==> src/rtl/alu_sequencer_pkg.sv <==
// Shared instruction-set definitions for the 8-bit processor control unit:
// opcodes, sequencer states, instruction field positions and decode flags.
package alu_sequencer_pkg;

  typedef enum logic [3:0] {
    OP_NOOP = 4'h0,
    OP_IN   = 4'h1,
    OP_OUT  = 4'h2,
    OP_MOV  = 4'h3,
    OP_ADD  = 4'h4,
    OP_SUB  = 4'h5,
    OP_NAND = 4'h6,
    OP_SHL  = 4'h7,
    OP_SHR  = 4'h8,
    OP_JMP  = 4'h9,
    OP_JZ   = 4'hA,
    OP_JN   = 4'hB,
    OP_HALT = 4'hF
  } opcode_e;

  typedef enum logic [2:0] {
    ST_FETCH,
    ST_DECODE,
    ST_EXECUTE,
    ST_WRITEBACK,
    ST_FETCH_IMM,
    ST_WAIT_IN,
    ST_HALT
  } state_e;

  // instruction byte layout: [7:4] opcode, [3:2] rd, [1:0] rs
  localparam int OP_MSB = 7;
  localparam int OP_LSB = 4;
  localparam int RD_MSB = 3;
  localparam int RD_LSB = 2;
  localparam int RS_MSB = 1;
  localparam int RS_LSB = 0;

  typedef struct packed {
    logic uses_alu;
    logic writes_reg;
    logic sets_flags;
    logic is_jump;
    logic is_in;
    logic is_out;
    logic is_halt;
  } dec_t;

endpackage

==> src/rtl/alu_seq_decode.sv <==
// Combinational opcode classifier; codes C-E and NOOP produce all-zero flags.
module alu_seq_decode
  import alu_sequencer_pkg::*;
(
  input  logic [3:0] opcode,
  output dec_t       dec
);

  always_comb begin
    dec = '0;
    case (opcode)
      OP_IN:   dec.is_in = 1'b1;
      OP_OUT: begin
        dec.uses_alu = 1'b1;
        dec.is_out   = 1'b1;
      end
      OP_MOV: begin
        dec.uses_alu   = 1'b1;
        dec.writes_reg = 1'b1;
      end
      OP_ADD, OP_SUB, OP_NAND, OP_SHL, OP_SHR: begin
        dec.uses_alu   = 1'b1;
        dec.writes_reg = 1'b1;
        dec.sets_flags = 1'b1;
      end
      OP_JMP, OP_JZ, OP_JN: dec.is_jump = 1'b1;
      OP_HALT: dec.is_halt = 1'b1;
      default: dec = '0;
    endcase
  end

endmodule

==> src/rtl/alu_sequencer.sv <==
// Multi-cycle fetch/decode/execute controller: owns the PC, the latched
// opcode, the Z/N flags and the register-file / ALU / port handshakes.
//
// state        | meaning
// FETCH        | request byte at pc, latch opcode and selects on instrValid
// DECODE       | classify opcode, selects already driving rd/rs
// EXECUTE      | aluOpCode = opcode; OUT strobes here and returns to FETCH
// WRITEBACK    | register write strobe, flag update for arithmetic ops
// FETCH_IMM    | fetch jump target byte, resolve taken/not taken
// WAIT_IN      | stall until inValid, then write port data to rd
// HALT         | parked until reset
module alu_sequencer
  import alu_sequencer_pkg::*;
#(
  parameter int                ADDR_W   = 8,
  parameter logic [ADDR_W-1:0] RESET_PC = '0
) (
  input  logic              clk,
  input  logic              rstN,
  output logic [ADDR_W-1:0] instrAddr,
  output logic              instrReq,
  input  logic [7:0]        instrData,
  input  logic              instrValid,
  output logic [3:0]        aluOpCode,
  input  logic              aluZ,
  input  logic              aluN,
  output logic [1:0]        regSelA,
  output logic [1:0]        regSelB,
  output logic [1:0]        regWriteSel,
  output logic              regWriteEn,
  output logic              wbSrcIn,
  input  logic              inValid,
  output logic              inAck,
  output logic              outStrobe,
  output logic              flagZ,
  output logic              flagN,
  output logic              halted
);

  state_e            state_q, state_d;
  logic [ADDR_W-1:0] pc_q, pc_d;
  logic [3:0]        op_q, op_d;
  logic [3:0]        alu_op_q, alu_op_d;
  logic [1:0]        sel_a_q, sel_a_d;
  logic [1:0]        sel_b_q, sel_b_d;
  logic [1:0]        wr_sel_q, wr_sel_d;
  logic              wr_en_q, wr_en_d;
  logic              out_stb_q, out_stb_d;
  logic              req_q, req_d;
  logic              halted_q, halted_d;
  logic              flag_z_q, flag_z_d;
  logic              flag_n_q, flag_n_d;
  dec_t              dec;
  logic              jump_taken;
  logic              in_fire;

  alu_seq_decode u_decode (
    .opcode (op_q),
    .dec    (dec)
  );

  // The IN handshake must write in the very cycle inValid is seen, so it is
  // decoded from the current state rather than registered.
  assign in_fire = (state_q == ST_WAIT_IN) && inValid;

  always_comb begin
    jump_taken = 1'b0;
    case (op_q)
      OP_JMP:  jump_taken = 1'b1;
      OP_JZ:   jump_taken = flag_z_q;
      OP_JN:   jump_taken = flag_n_q;
      default: jump_taken = 1'b0;
    endcase
  end

  always_comb begin
    state_d   = state_q;
    pc_d      = pc_q;
    op_d      = op_q;
    alu_op_d  = alu_op_q;
    sel_a_d   = sel_a_q;
    sel_b_d   = sel_b_q;
    wr_sel_d  = wr_sel_q;
    wr_en_d   = 1'b0;
    out_stb_d = 1'b0;
    req_d     = req_q;
    halted_d  = halted_q;
    flag_z_d  = flag_z_q;
    flag_n_d  = flag_n_q;
    case (state_q)
      ST_FETCH: begin
        if (instrValid) begin
          op_d     = instrData[OP_MSB:OP_LSB];
          sel_a_d  = instrData[RD_MSB:RD_LSB];
          sel_b_d  = instrData[RS_MSB:RS_LSB];
          wr_sel_d = instrData[RD_MSB:RD_LSB];
          pc_d     = pc_q + ADDR_W'(1);
          req_d    = 1'b0;
          state_d  = ST_DECODE;
        end
      end
      ST_DECODE: begin
        if (dec.is_halt) begin
          halted_d = 1'b1;
          state_d  = ST_HALT;
        end else if (dec.is_jump) begin
          req_d   = 1'b1;
          state_d = ST_FETCH_IMM;
        end else if (dec.is_in) begin
          state_d = ST_WAIT_IN;
        end else if (dec.uses_alu) begin
          alu_op_d  = op_q;
          out_stb_d = dec.is_out;
          state_d   = ST_EXECUTE;
        end else begin
          req_d   = 1'b1;
          state_d = ST_FETCH;
        end
      end
      ST_EXECUTE: begin
        if (dec.is_out) begin
          alu_op_d = OP_NOOP;
          req_d    = 1'b1;
          state_d  = ST_FETCH;
        end else begin
          wr_en_d = dec.writes_reg;
          state_d = ST_WRITEBACK;
        end
      end
      ST_WRITEBACK: begin
        if (dec.sets_flags) begin
          flag_z_d = aluZ;
          flag_n_d = aluN;
        end
        alu_op_d = OP_NOOP;
        req_d    = 1'b1;
        state_d  = ST_FETCH;
      end
      ST_WAIT_IN: begin
        if (inValid) begin
          req_d   = 1'b1;
          state_d = ST_FETCH;
        end
      end
      ST_FETCH_IMM: begin
        if (instrValid) begin
          pc_d    = jump_taken ? ADDR_W'(instrData) : pc_q + ADDR_W'(1);
          state_d = ST_FETCH;
        end
      end
      ST_HALT: state_d = ST_HALT;
      default: begin
        alu_op_d = OP_NOOP;
        req_d    = 1'b1;
        state_d  = ST_FETCH;
      end
    endcase
  end

  always_ff @(posedge clk or negedge rstN) begin
    if (!rstN) begin
      state_q   <= ST_FETCH;
      pc_q      <= RESET_PC;
      op_q      <= OP_NOOP;
      alu_op_q  <= OP_NOOP;
      sel_a_q   <= 2'd0;
      sel_b_q   <= 2'd0;
      wr_sel_q  <= 2'd0;
      wr_en_q   <= 1'b0;
      out_stb_q <= 1'b0;
      req_q     <= 1'b1;
      halted_q  <= 1'b0;
      flag_z_q  <= 1'b0;
      flag_n_q  <= 1'b0;
    end else begin
      state_q   <= state_d;
      pc_q      <= pc_d;
      op_q      <= op_d;
      alu_op_q  <= alu_op_d;
      sel_a_q   <= sel_a_d;
      sel_b_q   <= sel_b_d;
      wr_sel_q  <= wr_sel_d;
      wr_en_q   <= wr_en_d;
      out_stb_q <= out_stb_d;
      req_q     <= req_d;
      halted_q  <= halted_d;
      flag_z_q  <= flag_z_d;
      flag_n_q  <= flag_n_d;
    end
  end

  assign instrAddr   = pc_q;
  assign instrReq    = req_q;
  assign aluOpCode   = alu_op_q;
  assign regSelA     = sel_a_q;
  assign regSelB     = sel_b_q;
  assign regWriteSel = wr_sel_q;
  assign regWriteEn  = wr_en_q | in_fire;
  assign wbSrcIn     = in_fire;
  assign inAck       = in_fire;
  assign outStrobe   = out_stb_q;
  assign flagZ       = flag_z_q;
  assign flagN       = flag_n_q;
  assign halted      = halted_q;

endmodule

==> config.mk <==
export PLATFORM = asap7
export DESIGN_NAME = alu_sequencer
export DESIGN_NICKNAME = d
export VERILOG_FILES = /design/src/rtl/alu_sequencer_pkg.sv /design/src/rtl/alu_seq_decode.sv /design/src/rtl/alu_sequencer.sv
export SDC_FILE = /design/constraint.sdc
export NUM_CORES = 1
export LEC_CHECK = 0
export BUFFER_PORTS_ARGS = -buffer_cell BUFx2_ASAP7_75t_R
export CAP_MARGIN = 10
export CORE_MARGIN = 1
export CORE_UTILIZATION = 56
export CORNER = BC
export DETAILED_ROUTE_END_ITERATION = 16
export PLACE_DENSITY = 0.86
export SETUP_SLACK_MARGIN = 50.0
export SKIP_CTS_REPAIR_TIMING = 1
export SLEW_MARGIN = 20
export SYNTH_ARGS = -nofsm -noshare
export SYNTH_HDL_FRONTEND = slang
export SYNTH_HIERARCHICAL = 1
export SYNTH_MINIMUM_KEEP_SIZE = 0
export SYNTH_SLANG_ARGS = --single-unit
==> constraint.sdc <==
# times in ps, capacitances in fF
create_clock -name clk -period 225 [get_ports clk]
set_input_delay 22.5 -clock clk [delete_from_list [all_inputs] [get_ports clk]]
set_output_delay 22.5 -clock clk [all_outputs]
set_load 2 [all_outputs]
==> metrics.md, run 1 <==
| Metric | Value |
|---|---|
| Post-DP HPWL | 399 um |
| WL final | 563 um |
| Share of cells above drive strength 1 | 0.425 |
| Fmax | 4.95 GHz |
| Synth top area share | 0.421 |
| Post-synth top cells | 35 x INVx1, 29 x DFFASRHQNx1, 21 x AO21x1 |
| Measured slew at the worst slew-check pin | 91.9 ps |
| Cells after Synth | 206 |
| Final WS setup | 22.9 ps |
| Leakage power | 0.0185 uW |
| Root Buffer | BUFx2 |
| Synth area leaders | DFFASRHQNx1 42%, AO21x1 7.0%, OR3x1 6.7% |
| Wire length per cell | 1.61 um |
| First-pass GRT wire length | 811 um |
| Psw | 500 uW |
| CTS HTree Levels | 2 |
| TritonRoute pass-1 iters | 4 |
| Register area share after synthesis | 0.421 |
| Initial Utilization | 0.569 |
| Pre-CTS setup slack | 19.6 ps |
| Die ar. | 78.0 um2 |
| DRC errors left | 0 |
| Mapped Avg Cell Area | 0.127 um2 |
| Hold Crit Class | input pin to async pin |
| P_int | 710 uW |
| Port Buf Inserts | 39 |
| Area Growth Syn to Fin | 31.7% |
| Largest net degree at the start of global routing | 30 |
| Count of different cell masters after synthesis | 29 |
| GP Congestion | 0.493 |
| Main synth FF type | DFFASRHQNx1 |
| Ports | 40 |
| Status | complete, but fails checks |
| Headroom to the max-slew limit | 0.713 |
| DR iter-0 viols | 17 |
| Switching share of power | 0.413 |
| Endpoints failing setup | 0 |
| Number of fillers in the final layout | 231 |
| Worst EP arrival | 233 ps |
| Final Hold Viols | 2 |
| Sum Neg Setup Slack | 0 ps |
| Worst EP required | 256 ps |
| Max Root-Sink Buffers | 2 |
| Nets@finish | 313 |
| Pwr dens | 35,100 mW/mm2 |
| Final period utilization | 0.898 |
| WS Path Type | flop to flop |
| Vias in the first global route | 1,864 |
| Total power | 1210 uW |
| Fin. max-slew vios | 0 |
| TritonCTS Buffers | 5 |
| GR Overflow Total | 0 |
| Antenna Nets Post-Route | 0 |
| Ys Warns | 33 |
| DR vias | 2,249 |
| CTS sink cnt | 29 |
| Synthesized flop and latch total | 29 |
| Most common cell in the netlist | INVx1 |
| Worst Clk Skew | 2.76 ps |
| Post-synth ARST share | 1.00 |
| Vias per std cell | 6.44 |
| Worst Setup Start Kind | flop |
| Tmin final | 202 ps |
| Worst VDD drop | 7.33 mV |
| Hold_ws | -0.274 ps |
| Die height | 8.83 um |
| RSZ-0062 raised after global routing | true |
| Core ar. | 45.9 um2 |
| Logic pwr share | 0.633 |
| Antenna fix cells | 0 |
| Sequential share of power | 0.270 |
| Max-Cap Viols | 0 |
| CTS tree | built |
| DIE WIDTH | 8.83 um |
| Post-synth top area cell | DFFASRHQNx1 |
| Worst Setup End Kind | flop |
| Maximum fanout along the worst path | 8 |
| Clock power frac | 0.096 |
| Std-Cell Rows | 25 |
| Failing checks | negative hold slack |
| Worst-path clk slew | 19 ps |
| Worst skew pair latency | 35 ps |
| GR Util All Layers | 0.0812 |
| Netlist Area Pre-Place | 26.1 um2 |
[per-layer routing]
| metal | vias up | track usage | wire length [um] |
|---|---|---|---|
| M7 | - | 0 | 0 |
| M2 | 1206 | 0.177 | 186 |
| M4 | 35 | 0.0277 | 60 |
| M5 | 0 | 0.0363 | 26 |
| M1 | 862 | - | - |
| M6 | 0 | 0 | 0 |
| M3 | 146 | 0.156 | 290 |
[area by class of cell]
| cell class | instances | area, um2 | share of cell area |
|---|---|---|---|
| inverter | 39 | 1.91 | 0.0555 |
| tap | 50 | 1.46 | 0.0423 |
| timing repair buffer | 71 | 5.80 | 0.169 |
| tie | 29 | 1.27 | 0.0368 |
| sequential | 29 | 11.0 | 0.319 |
| multi-input combinational | 124 | 12.4 | 0.360 |
| clock buffer | 7 | 0.612 | 0.0178 |
[through the flow]
| step | util | cells | instance area, um2 | hold WS (ps) |
|---|---|---|---|---|
| 3_5_place_dp | 0.682 | 317 | 31.3 | 38.4 |
| 3_3_place_gp | 0.682 | 317 | 31.3 | 38.4 |
| 2_1_floorplan | - | 234 | 27.5 | -3.29 |
| 6_report | 0.750 | 349 | 34.4 | -0.274 |
| 5_1_grt | 0.750 | 349 | 34.4 | 0.799 |
| 4_1_cts | 0.695 | 324 | 31.9 | -1.86 |
[cells by family after synthesis]
kind of cell | Yosys count | synth area share
buffers and inverters | 52 | 0.110
other | 1 | 0.00167
DFF | 29 | 0.421
AOI/OAI and AO/OA | 55 | 0.221
and+or+nand+nor | 69 | 0.247
[power by group through the flow]
stage	logic (uW)	registers [uW]	clock network [uW]
6_report	766	327	117
5_1_grt	790	330	124
4_1_cts	641	333	119
3_5_place_dp	640	339	0
3_3_place_gp	634	338	0
2_1_floorplan	539	329	0
[registers in the layout (all words and copies together), names as in the netlist]
name,count
instrAddr,8
aluOpCode,4
op_q,4
state_q,3
regSelB,2
regWriteSel,2
flagN,1
flagZ,1
halted,1
instrReq,1
outStrobe,1
wr_en_q,1
[worst paths after layout]
check,depth (start not counted),slack [ps],start,endpoint
setup / recovery,9,23,op_q[2],aluOpCode[2]
hold reg to reg,1,39,instrReq,instrReq
setup reg to reg,9,23,op_q[2],aluOpCode[2]
min in group clk,3,9,instrData[2],instrAddr[2]
hold / removal,1,-0.3,rstN,state_q[0]
max in group asynchronous,1,184,rstN,instrReq
[cells in the final DEF, fill, tap and decap left out, types with 2 or more instances in the layout]
| cell type | count |
|---|---|
| BUFx2 | 46 |
| DFFASRHQNx1 | 29 |
| TIEHIx1 | 29 |
| BUFx3 | 28 |
| INVx1 | 26 |
| AO21x1 | 20 |
| OR3x1 | 18 |
| INVx2 | 12 |
| NAND2x1 | 9 |
| OAI21x1 | 9 |
| OA211x2 | 9 |
| AND3x1 | 8 |
| OR5x1 | 6 |
| NOR2x1 | 5 |
| OA21x2 | 5 |
| AND4x1 | 4 |
| OR2x2 | 4 |
| AO21x2 | 4 |
| AND3x2 | 3 |
| AND2x2 | 3 |
| BUFx6f | 3 |
| OR3x2 | 2 |
| AO32x1 | 2 |
| AOI21x1 | 2 |
| OR4x1 | 2 |
| AND4x2 | 2 |
[worst max-delay path, stage by stage (launching register included)]
cell,delay (ps)
DFFASRHQNx1,47
INVx2,16
INVx2,9
AND4x2,27
AO21x2,14
INVx2,6
OR3x2,30
INVx2,10
AO32x2,29
OAI21x1,8
(Power assumes the default switching activity.)
==> run 2: changes to the inputs <==
- CORE_UTILIZATION: 56 -> 50
- PLACE_DENSITY: 0.86 -> 0.81
- clock period: 225 -> 163 ps (I/O delays scaled with it)
==> run 2 against run 1 <==
  * The run ends with negative hold slack, negative setup slack unresolved
  * Utilization increased by 5.1 points
  * Via count up 14%
  * Worst hold slack worse by 0.34 ps
  * Sequential power increased by 33%
  * Highest routed layer unchanged
==> metrics.md, run 2 (synthesis gave the netlist of run 1 again) <==
| Metric | Value |
|---|---|
| Antenna fix cells | 0 |
| Core ar. | 50.4 um2 |
| Maximum fanout along the worst path | 6 |
| Vias per std cell | 6.40 |
| DR top layer | M5 |
| Worst Path Buf+Inv | 3 |
| Pre-CTS setup slack | -33.9 ps |
| Critical-path cell list | INVx2, INVx2, AND4x2, AO21x2, INVx2, OR3x2, OR5x1, OAI21x1 |
| Hold Crit Class | input pin to async pin |
| CTS HTree Levels | 2 |
| Pwr dens | 50,900 mW/mm2 |
| WL final | 663 um |
| Failing checks | negative hold slack, negative setup slack |
| DR iter-0 viols | 40 |
| Total power | 2050 uW |
| Worst Clk Skew | 3.92 ps |
| DR vias | 2,554 |
| Worst Setup End Kind | flop |
| Wire length on M2 | 216 um |
| DIE WIDTH | 9.23 um |
| M3 WL | 335 um |
| Post-route cell area | 40.4 um2 |
| Nets@finish | 360 |
| CTS tree | built |
| Worst VDD drop | 10.5 mV |
| CTS sink cnt | 29 |
| Max-Cap Viols | 0 |
| Tmin final | 201 ps |
| Die height | 9.23 um |
| GR Util All Layers | 0.0800 |
| Headroom to the max-slew limit | 0.684 |
| Status | complete, but fails checks |
| Worst EP required | 187 ps |
| Critical path's slowest cell | DFFASRHQNx1 |
| Crit Reg-Reg Endpoint | aluOpCode[2] |
| Final WS setup | -38.3 ps |
| Placed standard-cell area | 34.6 um2 |
| Fin. max-slew vios | 0 |
| Final Hold Viols | 2 |
| Std-Cell Rows | 26 |
| Fin util | 0.800 |
| TritonCTS Buffers | 5 |
| Antenna Nets Post-Route | 0 |
| First-pass GRT wire length | 877 um |
| CP delay by family, top | simple AND/OR/NAND/NOR gates |
| Area Growth Syn to Fin | 54.4% |
| Largest net degree at the start of global routing | 30 |
| Vias in the first global route | 1,999 |
| Hold_ws | -0.617 ps |
| Initial Utilization | 0.519 |
| Share of cells above drive strength 1 | 0.530 |
| Leakage power | 0.0254 uW |
| Die ar. | 85.2 um2 |
| Root Buffer | BUFx2 |
| Fmax | 4.97 GHz |
| TritonRoute pass-1 iters | 4 |
| Worst EP arrival | 226 ps |
| Crit path from | op_q[2] |
| R2r worst-path depth | 8 |
| Wire length per cell | 1.66 um |
| Commonest non-fill, non-tap cell in the layout | BUFx3 |
| FF-to-FF setup slack | -38 ps |
| Final period utilization | 1.24 |
| DR WL M4 | 74 um |
| Max FFs per register | 8 |
| Ports | 40 |
| Worst-path clk slew | 21 ps |
| DRC errors left | 0 |
| Port Buf Inserts | 39 |
| Measured slew at the worst slew-check pin | 101 ps |
| WS Path Type | flop to flop |
| Most frequent cells in the layout | 86 x BUFx3, 29 x DFFASRHQNx1, 29 x TIEHIx1, 23 x BUFx2, 21 x INVx2 |
| Post-DP HPWL | 436 um |
| GP Congestion | 0.530 |
| GR Overflow Total | 0 |
| Most frequent CP cell | INVx2 |
| Worst Setup Start Kind | flop |
| FF-to-FF Start | op_q[2] |
| Sum Neg Setup Slack | -554 ps |
| Crit path largest cell delay | 48 ps |
| RSZ-0062 raised after global routing | true |
| Endpoints failing setup | 24 |
| Max Root-Sink Buffers | 2 |
| Worst skew pair latency | 38 ps |
## run 2: cell types whose count changed in the layout (fill, tap and decap cells not counted), sizes merged
cell | previous run | this run
BUF | 78 | 125
INV | 39 | 40
## run 2: layer usage
metal  vias up  global-route usage
M7           -                   0
M2        1344               0.178
M3         209               0.156
M4          45              0.0223
M1         956                   -
M6           0                   0
M5           0              0.0348
## run 2: worst max-delay path by stage
stage | cells past startpoint | end
3_3_place_gp | 8 | aluOpCode[0]
3_5_place_dp | 8 | aluOpCode[0]
6_report | 8 | aluOpCode[2]
2_1_floorplan | 8 | aluOpCode[0]
5_1_grt | 8 | aluOpCode[2]
4_1_cts | 5 | regWriteEn
## run 2: metrics by stage
step	hold slack (ps)	instances
after floorplan	-9.49	234
after global placement	32.6	351
after detailed placement	32.7	351
after CTS	-9.71	359
after global routing	0.444	399
final	-0.617	399
## run 2: report_power, final
part	internal, uW	switching (uW)	total (uW)
Combinational	761	629	1390
Sequential	376	58.5	434
Clock	127	103	230
Total	1260	790	2050
## run 2: cell type report
type	instances	area, um2
multi-input cells	124	12.8
flip-flops and latches	29	11.0
repair buffers	118	10.8
fillers	230	10.1
inverters	39	2.04
well taps	52	1.52
tie cells	29	1.27
clock buffers	7	0.831
clock inverters	1	0.0875
## run 2: worst register-to-register path: stages, from the launching register on
cell and delay, ps:
DFFASRHQNx1 48, INVx2 15, INVx2 9, AND4x2 28, AO21x2 14, INVx2 6, OR3x2 28, OR5x1 35
OAI21x1 7
==> run 3: changes to the inputs <==
- CORE_MARGIN: 1 -> 1.5
- HOLD_SLACK_MARGIN: default -> 6.0
==> run 3 against run 2 <==
  * The run ends with negative setup slack unresolved
  * Utilization increased by 1.6 points
  * Register-to-register slack improved by 5 ps
  * Largest power group unchanged
  * Worst hold slack better by 8.3 ps
  * Sequential cell count did not move
  * Final area rose by 2.0%
  * Sequential power grew 0.9%
  * Clock-buffer cell count rose by 1
  * Final cell count grew 1.5%
  * Fmax grew 2.4%
  * Clock skew is 0.94 ps lower
  * Critical endpoint is now aluOpCode[3]
==> metrics.md, run 3 (synthesis gave the netlist of run 1 again) <==
| Metric | Value |
|---|---|
| FF-to-FF Start | op_q[2] |
| Tmin final | 197 ps |
| Crit Reg-Reg Endpoint | aluOpCode[3] |
| Share of cells above drive strength 1 | 0.552 |
| CTS HTree Levels | 2 |
| Hold endpoint | op_q[3] |
| Final Hold Viols | 0 |
| Wire length on M2 | 231 um |
| RSZ-0062 raised after global routing | true |
| Die height | 10.2 um |
| Headroom to the max-slew limit | 0.750 |
| Endpoints failing setup | 31 |
| DR iter-0 viols | 83 |
| Port Buf Inserts | 39 |
| Initial Utilization | 0.519 |
| Worst Setup Start Kind | flop |
| Failing checks | negative setup slack |
| Max Root-Sink Buffers | 2 |
| First-pass GRT wire length | 966 um |
| Antenna Nets Post-Route | 0 |
| Maximum fanout along the worst path | 4 |
| Std-Cell Rows | 26 |
| DR WL M4 | 91 um |
| Fmax | 5.09 GHz |
| Final WS setup | -33.6 ps |
| CTS tree | built |
| Hold path depth | 3 |
| Worst EP required | 186 ps |
| DRC errors left | 0 |
| GR Overflow Total | 0 |
| Total power | 2110 uW |
| R2r worst-path depth | 8 |
| Placed standard-cell area | 34.7 um2 |
| Post-DP HPWL | 465 um |
| Vias per std cell | 6.39 |
| Multi-input gate area | 12.9 um2 |
| Worst EP arrival | 220 ps |
| Sum Neg Setup Slack | -607 ps |
| DR vias | 2,586 |
| Worst Setup End Kind | flop |
| Worst Path Buf+Inv | 3 |
| Max FFs per register | 8 |
| Most frequent CP cell | BUFx6f |
| Measured slew at the worst slew-check pin | 79.9 ps |
| M3 WL | 379 um |
| DIE WIDTH | 10.2 um |
| Worst Clk Skew | 2.98 ps |
| Root Buffer | BUFx2 |
| CP delay by family, top | compound AO/OA/AOI/OAI gates |
| Post-route cell area | 41.2 um2 |
| Crit path largest cell delay | 47 ps |
| Seq. cell area | 11.0 um2 |
| CTS sink cnt | 29 |
| Wire length per cell | 1.81 um |
| Core ar. | 50.4 um2 |
| GR Util All Layers | 0.0727 |
| Final period utilization | 1.21 |
| Worst VDD drop | 11.0 mV |
| WS Path Type | flop to flop |
| Hold Crit Class | input pin to flop |
| Die ar. | 105 um2 |
| TritonRoute pass-1 iters | 3 |
| Hold Startpoint | instrData[7] |
| FF-to-FF setup slack | -34 ps |
| Worst-path clk slew | 21 ps |
| Critical path's slowest cell | DFFASRHQNx1 |
| TritonCTS Buffers | 5 |
| Commonest non-fill, non-tap cell in the layout | BUFx3 |
| Largest net degree at the start of global routing | 30 |
| GP Congestion | 0.530 |
| Pwr dens | 51,200 mW/mm2 |
| Vias in the first global route | 2,084 |
| Leakage power | 0.0259 uW |
| Antenna fix cells | 0 |
| Fin. max-slew vios | 0 |
| Critical-path cell list | INVx2, BUFx6f, NOR2x2, AND3x4, BUFx6f, AO21x1, AO32x2, OAI21x1 |
| Nets@finish | 366 |
| Number of fillers in the final layout | 209 |
| Max-Cap Viols | 0 |
| WL final | 734 um |
| Worst skew pair latency | 37 ps |
| Status | complete, but fails checks |
| Ports | 40 |
| Most frequent cells in the layout | 77 x BUFx3, 35 x BUFx2, 29 x DFFASRHQNx1, 29 x TIEHIx1, 22 x INVx2 |
| Area Growth Syn to Fin | 57.4% |
run 3: final cells by class:
| type | count | area share |
|---|---|---|
| inverters | 39 | 0.0514 |
| tie cells | 29 | 0.0308 |
| clock buffers | 8 | 0.0230 |
| multi-input cells | 124 | 0.315 |
| well taps | 52 | 0.0368 |
| flip-flops and latches | 29 | 0.267 |
| repair buffers | 124 | 0.276 |
run 3: metrics by stage:
stage,utilization,setup WS [ps],instances,hold slack [ps]
after global routing,0.816,-37.3,405,6.11
after floorplan,-,-32.8,234,-9.49
after detailed placement,0.689,-32.6,352,32.9
after global placement,0.689,-30.3,352,32.6
after CTS,0.708,-44.8,360,-8.95
final,0.816,-33.6,405,7.71
run 3: worst register-to-register path: cells and delay by family, from the launching register on:
kind | cells | stage delay (ps)
buffers and inverters | 3 | 43
AOI/OAI and AO/OA | 3 | 63
and+or+nand+nor | 2 | 29
DFF | 1 | 47
run 3: how the worst max path moves through the flow:
stage / cells after the start / endpoint / slack [ps] / start
2_1_floorplan: 8 / aluOpCode[0] / -33 / op_q[1]
3_3_place_gp: 8 / aluOpCode[0] / -30 / op_q[2]
3_5_place_dp: 9 / aluOpCode[0] / -33 / op_q[2]
4_1_cts: 5 / regWriteEn / -45 / state_q[2]
5_1_grt: 8 / aluOpCode[3] / -37 / op_q[2]
6_report: 8 / aluOpCode[3] / -34 / op_q[2]
run 3: routing by layer:
metal / GRT usage / vias to the layer above / part of all wire
M7: 0 / - / 0
M6: 0 / 0 / 0
M5: 0.0260 / 0 / 0.042
M4: 0.0239 / 37 / 0.12
M3: 0.146 / 210 / 0.52
M2: 0.158 / 1371 / 0.31
M1: - / 968 / -
run 3: power breakdown:
part	internal, uW	switching, uW
registers	376	62.1
clock network	137	96.3
logic	786	650
total	1300	809
